**config.mk**
```make
export PLATFORM = asap7
export DESIGN_NAME = redirect_gen
export DESIGN_NICKNAME = d
export VERILOG_FILES = /design/src/rtl/redirect_gen.sv
export SDC_FILE = /design/constraint.sdc
export NUM_CORES = 1
export LEC_CHECK = 0
export BUFFER_PORTS_ARGS = -buffer_cell BUFx4_ASAP7_75t_R
export CORE_ASPECT_RATIO = 1.75
export CORE_MARGIN = 1.2
export CORE_UTILIZATION = 36
export CORNER = BC
export DETAILED_ROUTE_END_ITERATION = 8
export GPL_TIMING_DRIVEN = 0
export SKIP_LAST_GASP = 1
export SLEW_MARGIN = 15
export SYNTH_ARGS = -nofsm -noshare
export SYNTH_HDL_FRONTEND = slang
export SYNTH_SLANG_ARGS = --single-unit
```
**constraint.sdc**
```tcl
# times in ps, capacitances in fF
create_clock -name clk -period 430 [get_ports clk]
set_input_delay 64.5 -clock clk [delete_from_list [all_inputs] [get_ports clk]]
set_output_delay 64.5 -clock clk [all_outputs]
set_load 1 [all_outputs]
```
**src/rtl/redirect_gen.sv**
```systemverilog
// redirect_gen: turns resolved branches that miss the fall-through prediction into a held redirect plus flush pulse.
// Optional `REDIRECT_CNT_EN adds the saturating mispred_cnt output.
module redirect_gen (
   input  logic        clk,
   input  logic        rst,
   input  logic        br_valid,
   input  logic [63:0] br_pc,
   input  logic        br_taken,
   input  logic [63:0] br_target,
   output logic        br_ready,
   output logic        redirect_valid,
   output logic [63:0] redirect_target,
   input  logic        redirect_ready,
   output logic        flush,
   output logic        misalign_err
`ifdef REDIRECT_CNT_EN
   ,
   output logic [63:0] mispred_cnt
`endif
);
   typedef enum logic {IDLE, PENDING} state_e;
   state_e      state_q, state_d;
   logic [63:0] target_q, target_d, fall_thru, actual;
   logic        flush_q, flush_d, misalign_q, misalign_d;
   logic        accept, misalign, mispred;
   assign fall_thru = br_pc + 64'd4;
   assign actual    = br_taken ? br_target : fall_thru;
   assign accept    = br_valid && state_q == IDLE;
   assign misalign  = br_taken && br_target[1:0] != 2'b00;
   // a not-taken branch always matches the fall-through, so only aligned taken targets can redirect
   assign mispred   = accept && !misalign && actual != fall_thru;
   always_ff @(posedge clk) begin
      if (!rst) begin
         state_q    <= IDLE;
         target_q   <= '0;
         flush_q    <= 1'b0;
         misalign_q <= 1'b0;
      end else begin
         state_q    <= state_d;
         target_q   <= target_d;
         flush_q    <= flush_d;
         misalign_q <= misalign_d;
      end
   end
   always_comb begin
      state_d    = state_q == IDLE ? (mispred ? PENDING : IDLE) : (redirect_ready ? IDLE : PENDING);
      target_d   = mispred ? actual : target_q;
      flush_d    = mispred;
      misalign_d = accept && misalign;
   end
   always_comb begin
      br_ready        = state_q == IDLE;
      redirect_valid  = state_q == PENDING;
      redirect_target = target_q;
      flush           = flush_q;
      misalign_err    = misalign_q;
   end
`ifdef REDIRECT_CNT_EN
   logic [63:0] cnt_q, cnt_d;
   assign cnt_d = mispred && ~&cnt_q ? cnt_q + 64'd1 : cnt_q;
   always_ff @(posedge clk) begin
      if (!rst) cnt_q <= '0;
      else cnt_q <= cnt_d;
   end
   assign mispred_cnt = cnt_q;
`endif
endmodule

```
==> results of run 1 <==
-- path summary, 6_finish.rpt --
path,from,to,cells past startpoint
hold / removal,br_valid,misalign_err$_SDFF_PN0_,2
hold reg to reg,redirect_target[3]$_SDFFE_PN0P_,redirect_target[3]$_SDFFE_PN0P_,1
setup / recovery,br_pc[11],redirect_target[7]$_SDFFE_PN0P_,13
setup reg to reg,redirect_valid$_SDFF_PN0_,redirect_target[21]$_SDFFE_PN0P_,6
-- critical path: stages --
cell and delay [ps]:
BUFx4 18, AND4x1 35, AND4x1 41, AND3x1 42, AND3x1 31, XNOR2x2 28, OR4x1 28, OR4x1 32
AND2x2 21, BUFx2 25, BUFx2 28, OA211x2 26, AOI211x1 11
-- where the power goes --
part / internal (mW) / total, mW / switching [mW]
logic: 0.185 / 0.338 / 0.153
registers: 0.259 / 0.267 / 0.00726
clock network: 0.142 / 0.236 / 0.0941
total: 0.586 / 0.841 / 0.254
-- cell families (layout without fill, tap and decap cells) --
family | Yosys count | after routing | synth area share, %
AND/OR/NAND/NOR | 369 | 369 | 31.7
AO/OA/AOI/OAI | 259 | 259 | 27.7
buffers and inverters | 172 | 377 | 9.10
XOR/XNOR | 102 | 102 | 14.4
flip-flops | 67 | 67 | 17.2
-- sequential cells by signal, indices dropped and copies added (netlist names) --
signal / cells
flush: 1
redirect_valid: 1
misalign_err: 1
redirect_target: 64
-- layout make-up --
type | count | area, um2
Timing Repair Buffer | 189 | 19.3
Multi-Input combinational cell | 730 | 84.0
Buffer | 74 | 6.08
Clock inverter | 2 | 0.175
Fill cell | 1745 | 170
Sequential cell | 67 | 19.5
Inverter | 98 | 4.29
Tap cell | 172 | 5.02
Clock buffer | 14 | 2.35
-- cells in the final DEF, fill, tap and decap left out, types with 15 or more instances in the layout --
cell type | synthesis | final
XNOR2x2 | 76 | 76
AND2x2 | 77 | 77
OA21x2 | 15 | 15
XOR2x2 | 25 | 25
NOR2x1 | 22 | 22
DFFHQNx1 | 67 | 67
NAND2x1 | 51 | 51
OA211x2 | 98 | 98
AOI211x1 | 23 | 23
BUFx4 | 0 | 189
AND3x1 | 58 | 58
AO21x1 | 60 | 60
OR2x2 | 17 | 17
BUFx2 | 61 | 62
OR3x1 | 20 | 20
AND4x1 | 68 | 68
AND5x1 | 21 | 21
OAI21x1 | 20 | 20
INVx1 | 98 | 98
-- metrics by stage --
| stage | setup TNS (ps) | setup WS [ps] | std cells |
|---|---|---|---|
| floorplan | 0 | 31.8 | 969 |
| global placement | -510 | -16.0 | 1330 |
| detailed placement | -570 | -17.7 | 1330 |
| CTS | 0 | 28.1 | 1346 |
| global route | 0 | 17.4 | 1346 |
| finish | 0 | 17.4 | 1346 |
-- metal layers --
layer	vias up	global-route usage, %	share of wire [%]
M7	-	0.203	0.20
M6	2	0	0
M5	2	6.27	8.1
M4	189	4.13	9.7
M3	700	25.6	51
M2	5490	20.5	31
M1	3899	-	-
==> results.yml, run 1 <==
sta:
  post-route-min-period_ps: 413
  timing.final.crit_share_pct: 96.0
  setup_viol: 0
  skew_ps: 2.26
  relSlewSlack_pct: 82.8
  rsz0062_at_grt: "false"
  fmax_ghz: 2.42
  hold_viol_final: 0
  holdWs_ps: 38.2
  slew_violations: 0
  tightest_slew_ps: 55.0
drt:
  antenna_left: 0
  wl_m3_um: 2080
  wl_um: 4050
  wl_per_cell_um: 3.01
  vias_per_cell: 7.64
  drc: 0
  drtIter0Drc: 123
  vias: 10300
  wl_m4_um: 392
  wl_m2_um: 1240
  drtPass1Iterations: 4
synth:
  synth_top_area_share_pct: 17.2
  ys.warnings.count: 1
  synthArstFlopShare_pct: 0
  syn_area_um2: 114
  synth_area_leaders: "DFFHQNx1, XNOR2x2, OA211x2, AND4x1, AND2x2"
  syn-mean-instance-area_um2: 0.118
  synthFlopType: "DFFHQNx1"
  synth_nets: 1102
  ys_seq_elements: 67
  yosysSeqAreaShare_pct: 17.2
  synth_cell_types: 38
  synth_commonest_cells: "INVx1, OA211x2, AND2x2"
  synth_cells: 969
  yosysTopAreaCell: "DFFHQNx1"
layout:
  final_layout_size_suffix_gt1_share_pct: 51.8
  utilization_pct: 45.3
  area_growth_pct: 23.6
  antenna_cells: 0
  fin_nets: 1302
  fin_area_um2: 141
status:
  run_status: "complete, no violations"
clock_tree:
  clk_pin_slew_ps: 12
  cts_hold_buf: 0
  cts.sinks: 67
  cts_tree: "done"
  post-cts-setup-buffer-count: 0
  cts_buffers: 9
  clock-root-buffer: "BUFx8"
  clk_path_buf_depth: 2
  h-tree-depth: 3
  clk_latency_ps: 43
  cts_resized: 0
pwr:
  peakVddDrop_mv: 1.86
  leakagePower_nw: 94.2
  finalPower_mw: 0.841
  powerDensity_mw_per_mm2: 5980
floorplanning:
  die_w_um: 15.8
  fp-row-count: 86
  initial_core_util_pct: 36.6
  core-area_um2: 311
  io_pins: 201
  die_h_um: 25.9
  dieArea_um2: 411
setup_path:
  ff2ff_setup_slack_ps: 232
  critical_path_class: "primary input to flop"
  cp-end-kind: "flop"
  cp-start-kind: "primary input"
  cp_max_fo: 10
  cp_data_arrival_time_ps: 441
  crit_required_ps: 459
grt:
  grt_max_degree: 12
  grt.overflow.total: 0
  grt_util_all_layers_pct: 11.7
  grt_pass1_wl_um: 5700
  grt_pass1_vias: 9367
job:
  drv_cap: 0
worst_hold_path:
  hp-class: "primary input to flop"
placed_design:
  gp_congestion: 0.683
  dp_hpwl_um: 3500
  dpl-instance-area_um2: 138
  io_buffers: 189
Note: power is estimated with default switching activity, not from simulation.
==> inputs of run 2 (changes only) <==
--- a/config.mk
+++ b/config.mk
@@ -7,7 +7,7 @@
 export LEC_CHECK = 0
 export BUFFER_PORTS_ARGS = -buffer_cell BUFx4_ASAP7_75t_R
 export CORE_ASPECT_RATIO = 1.75
-export CORE_MARGIN = 1.2
+export CORE_MARGIN = 2
 export CORE_UTILIZATION = 36
 export CORNER = BC
 export DETAILED_ROUTE_END_ITERATION = 8
==> run 2 against run 1 <==
Effect of this change: sequential share of layout area barely moved; total power rose by 1.5%; global-route usage fell by 1.3 points; via count barely moved; largest power group unchanged; clock skew fell by 0.17 ps; non-clock buffer count did not move.
==> results.yml, run 2 (synthesis results as in run 1) <==
layout:
  fin_nets: 1302
  area_growth_pct: 23.6
  layout_commonest_cell: "BUFx4"
  mostFrequentLayoutCells: "BUFx4, INVx1, OA211x2"
  antenna_cells: 0
  largest_reg_flops: 64
  final_layout_size_suffix_gt1_share_pct: 51.7
drt:
  wl_m4_um: 476
  antenna_left: 0
  wl_per_cell_um: 3.15
  vias_per_cell: 7.64
  drtPass1Iterations: 4
  wl_um: 4240
  wl_m3_um: 2190
  wl_m2_um: 1270
  drc: 0
  drtIter0Drc: 252
  vias: 10300
setup_path:
  reg2regPathDepth: 6
  cp-end-kind: "flop"
  ff2ff_setup_slack_ps: 223
  r2r-start: "redirect_valid$_SDFF_PN0_"
  critical_path_class: "primary input to flop"
  regToRegEndpoint: "redirect_target[34]$_SDFFE_PN0P_"
  cp_max_fo: 10
  cp_data_arrival_time_ps: 441
  cp-start-kind: "primary input"
  crit_required_ps: 459
clock_tree:
  post-cts-setup-buffer-count: 0
  clk_path_buf_depth: 2
  cts_resized: 0
  cts_hold_buf: 0
  clk_pin_slew_ps: 12
  h-tree-depth: 3
  clk_latency_ps: 43
  cts_tree: "done"
  cts_buffers: 9
  clock-root-buffer: "BUFx8"
  cts.sinks: 67
worst_hold_path:
  min_delay_path_depth: 2
  hp-start: "br_valid"
  holdPathEnd: "misalign_err$_SDFF_PN0_"
  hp-class: "primary input to flop"
sta:
  slew_violations: 0
  holdWs_ps: 38.5
  relSlewSlack_pct: 82.9
  hold_viol_final: 0
  tightest_slew_ps: 54.9
  skew_ps: 2.09
  rsz0062_at_grt: "false"
  post-route-min-period_ps: 412
  setup_viol: 0
  timing.final.crit_share_pct: 95.8
  fmax_ghz: 2.43
floorplanning:
  dieArea_um2: 480
  die_w_um: 17.4
  io_pins: 201
  fp-row-count: 86
  die_h_um: 27.5
  core-area_um2: 311
  initial_core_util_pct: 36.6
pwr:
  peakVddDrop_mv: 2.02
  finalPower_mw: 0.854
  leakagePower_nw: 94.3
  powerDensity_mw_per_mm2: 6060
grt:
  grt_max_degree: 12
  grt_pass1_vias: 9342
  grt.overflow.total: 0
  grt_pass1_wl_um: 5940
  grt_util_all_layers_pct: 10.4
placed_design:
  io_buffers: 189
  gp_congestion: 0.691
  dp_hpwl_um: 3670
status:
  run_status: "complete, no violations"
job:
  drv_cap: 0
## run 2: changes by cell type in the layout (fill, tap and decap cells not counted)
cell	change
BUFx24	+1
BUFx4f	-1
BUFx12	-1
## run 2: worst max-delay path, stage by stage
cell      delay [ps]
BUFx4             18
AND4x1            35
AND4x1            42
AND3x1            42
AND3x1            30
XNOR2x2           28
OR4x1             27
OR4x1             32
AND2x2            21
BUFx2             25
BUFx2             27
OA211x2           26
AOI211x1          11
## run 2: report_power, final
part           internal, mW  switching [mW]
sequential            0.259         0.00727
clock                 0.152          0.0961
combinational         0.185           0.154
total                 0.596           0.258
## run 2: area by class of cell
| type | instances | area [um2] |
|---|---|---|
| Fill cell | 1747 | 170 |
| Multi-Input combinational cell | 730 | 84.0 |
| Sequential cell | 67 | 19.5 |
| Timing Repair Buffer | 189 | 19.3 |
| Buffer | 74 | 6.08 |
| Tap cell | 172 | 5.02 |
| Inverter | 98 | 4.29 |
| Clock buffer | 13 | 2.43 |
| Clock inverter | 2 | 0.175 |
## run 2: how the worst max path moves through the flow
stage / depth (start not counted) / slack (ps) / to / start
final: 13 / 18 / redirect_target[9]$_SDFFE_PN0P_ / br_pc[11]
after CTS: 13 / 27 / redirect_target[9]$_SDFFE_PN0P_ / br_pc[11]
after detailed placement: 13 / -18 / redirect_target[34]$_SDFFE_PN0P_ / br_pc[11]
after floorplan: 14 / 32 / redirect_target[27]$_SDFFE_PN0P_ / br_pc[2]
after global placement: 13 / -17 / redirect_target[34]$_SDFFE_PN0P_ / br_pc[11]
after global routing: 13 / 15 / redirect_target[7]$_SDFFE_PN0P_ / br_pc[11]
## run 2: per-layer routing
layer | vias up | share of wire [%] | track usage, %
M7 | - | 0.59 | 0.532
M6 | 10 | 0.094 | 0.0389
M5 | 12 | 6.4 | 4.67
M4 | 166 | 11 | 4.55
M3 | 707 | 52 | 22.7
M2 | 5484 | 30 | 18.0
M1 | 3897 | - | -
## run 2: metrics by stage
stage	util, %	instances	TNS, ps	instance area, um2	setup slack (ps)
CTS	45.3	1345	0	141	26.6
finish	45.3	1345	0	141	18.2
global placement	44.4	1330	-559	138	-17.4
detailed placement	44.4	1330	-603	138	-18.1
global route	45.3	1345	0	141	14.9
floorplan	-	969	0	114	31.8
==> inputs of run 3 (changes only) <==
--- a/config.mk
+++ b/config.mk
@@ -17,3 +17,4 @@
 export SYNTH_ARGS = -nofsm -noshare
 export SYNTH_HDL_FRONTEND = slang
 export SYNTH_SLANG_ARGS = --single-unit
+export TNS_END_PERCENT = 100
==> constraint.sdc (replaced) <==
# times in ps, capacitances in fF
create_clock -name clk -period 410 [get_ports clk]
set_input_delay 61.5 -clock clk [delete_from_list [all_inputs] [get_ports clk]]
set_output_delay 61.5 -clock clk [all_outputs]
set_load 1 [all_outputs]
==> run 3 against run 2 <==
Effect of this change: cell count did not move; largest power group unchanged; largest cell class unchanged; non-clock buffer count did not move; final area barely moved; routed wire length barely moved.
==> results.yml, run 3 (synthesis results as in run 1) <==
drt:
  drtIter0Drc: 242
  wl_um: 4250
  wl_m2_um: 1280
  antenna_left: 0
  drc: 0
  route.top_layer_used: "M7"
  drtPass1Iterations: 6
  wl_per_cell_um: 3.16
  vias_per_cell: 7.66
  wl_m3_um: 2190
  vias: 10300
  wl_m4_um: 476
sta:
  slew_violations: 0
  skew_ps: 2.09
  tightest_slew_ps: 54.8
  relSlewSlack_pct: 82.9
  holdWs_ps: 35.5
  hold_viol_final: 0
  timing.final.crit_share_pct: 98.1
  post-route-min-period_ps: 402
  layout_setup_ws_ps: 7.99
  setup_viol: 0
  rsz0062_at_grt: "false"
  fmax_ghz: 2.49
job:
  drv_cap: 0
layout:
  final_layout_size_suffix_gt1_share_pct: 51.8
  utilization_pct: 45.3
  fin_area_um2: 141
  mostFrequentLayoutCells: "BUFx4, INVx1, OA211x2"
  fill_cells: 1746
  largest_reg_flops: 64
  layout_commonest_cell: "BUFx4"
  area_growth_pct: 23.6
  fin_nets: 1302
  antenna_cells: 0
clock_tree:
  clock-root-buffer: "BUFx8"
  clk_path_buf_depth: 2
  cts.sinks: 67
  clk_latency_ps: 43
  cts_tree: "done"
  clk_pin_slew_ps: 12
  cts_hold_buf: 0
  post-cts-setup-buffer-count: 0
  h-tree-depth: 3
  cts_buffers: 9
grt:
  grt_pass1_wl_um: 5940
  grt.overflow.total: 0
  grt_util_all_layers_pct: 10.4
  grt_max_degree: 12
  grt_pass1_vias: 9342
placed_design:
  dpl-instance-area_um2: 138
  dp_hpwl_um: 3670
  io_buffers: 189
  gp_congestion: 0.691
  dp_slack_ps: -35.1
pwr:
  powerDensity_mw_per_mm2: 6360
  p_int_mw: 0.625
  combPwrFrac_pct: 39.7
  seqPwrFrac_pct: 31.2
  leakagePower_nw: 94.3
  p_sw_mw: 0.270
  peakVddDrop_mv: 2.12
  power_frac_clock_pct: 29.1
  finalPower_mw: 0.895
  p_sw_share_pct: 30.2
worst_hold_path:
  hp-class: "primary input to flop"
setup_path:
  crit_required_ps: 439
  cp_max_fo: 10
  critical_path_class: "primary input to flop"
  critPathCapture: "redirect_target[9]$_SDFFE_PN0P_"
  critical_path.startpoint: "br_pc[11]"
  ff2ff_setup_slack_ps: 203
  cp-end-kind: "flop"
  regToRegEndpoint: "redirect_target[34]$_SDFFE_PN0P_"
  cp-start-kind: "primary input"
  cp_data_arrival_time_ps: 431
  reg2regPathDepth: 6
  r2r-start: "redirect_valid$_SDFF_PN0_"
floorplanning:
  io_pins: 201
  core-area_um2: 311
  initial_core_util_pct: 36.6
  fp-row-count: 86
  die_h_um: 27.5
  die_w_um: 17.4
  dieArea_um2: 480
status:
  run_status: "complete, no violations"
run 3: changes by cell type in the layout (fill, tap and decap cells not counted):
cell	before	now
AND3x1	58	57
AND3x2	0	1
run 3: area by class of cell:
class,instances,area (um2),share of cell area (%)
multi-input combinational,730,84.0,59.6
sequential,67,19.5,13.9
timing repair buffer,189,19.3,13.7
buffer,74,6.08,4.32
tap,172,5.02,3.56
inverter,98,4.29,3.04
clock buffer,13,2.43,1.73
clock inverter,2,0.175,0.124
run 3: metrics by stage:
step / TNS [ps] / cells
finish: 0 / 1345
CTS: 0 / 1345
detailed placement: -1723 / 1330
global placement: -1676 / 1330
global route: 0 / 1345
floorplan: 0 / 969
run 3: power by group through the flow:
stage          combinational (mW)  clock, mW  sequential, mW
2_1_floorplan               0.226          0           0.286
3_3_place_gp                0.354          0           0.287
3_5_place_dp                0.355          0           0.287
4_1_cts                     0.356      0.264           0.280
5_1_grt                     0.368      0.273           0.280
6_report                    0.355      0.260           0.280
run 3: worst min path at each step:
stage / startpoint / to / slack, ps / cells after the start
6_report: br_valid / misalign_err$_SDFF_PN0_ / 36 / 2
5_1_grt: br_valid / misalign_err$_SDFF_PN0_ / 32 / 2
4_1_cts: br_valid / misalign_err$_SDFF_PN0_ / 32 / 2
3_5_place_dp: redirect_target[38]$_SDFFE_PN0P_ / redirect_target[38]$_SDFFE_PN0P_ / 40 / 1
3_3_place_gp: redirect_target[46]$_SDFFE_PN0P_ / redirect_target[46]$_SDFFE_PN0P_ / 40 / 1
2_1_floorplan: redirect_target[10]$_SDFFE_PN0P_ / redirect_target[10]$_SDFFE_PN0P_ / 39 / 1
run 3: repair_timing:
| action | 4_1_cts | 5_1_grt |
|---|---|---|
| resized for setup | 0 | 1 |
| setup endpoints to repair | 0 | 7 |
| hold endpoints to repair | 0 | 0 |
run 3: routing by layer:
| metal | vias up | GRT usage [%] |
|---|---|---|
| M1 | 3897 | - |
| M2 | 5490 | 18.0 |
| M3 | 712 | 22.7 |
| M4 | 186 | 4.55 |
| M5 | 10 | 4.67 |
| M6 | 10 | 0.0389 |
| M7 | - | 0.532 |
run 3: worst max-delay path, stage by stage:
cell and delay [ps]:
BUFx4 18, AND4x1 35, AND4x1 42, AND3x2 39, AND3x1 28, XNOR2x2 28, OR4x1 27, OR4x1 32
AND2x2 21, BUFx2 25, BUFx2 27, OA211x2 26, AOI211x1 11
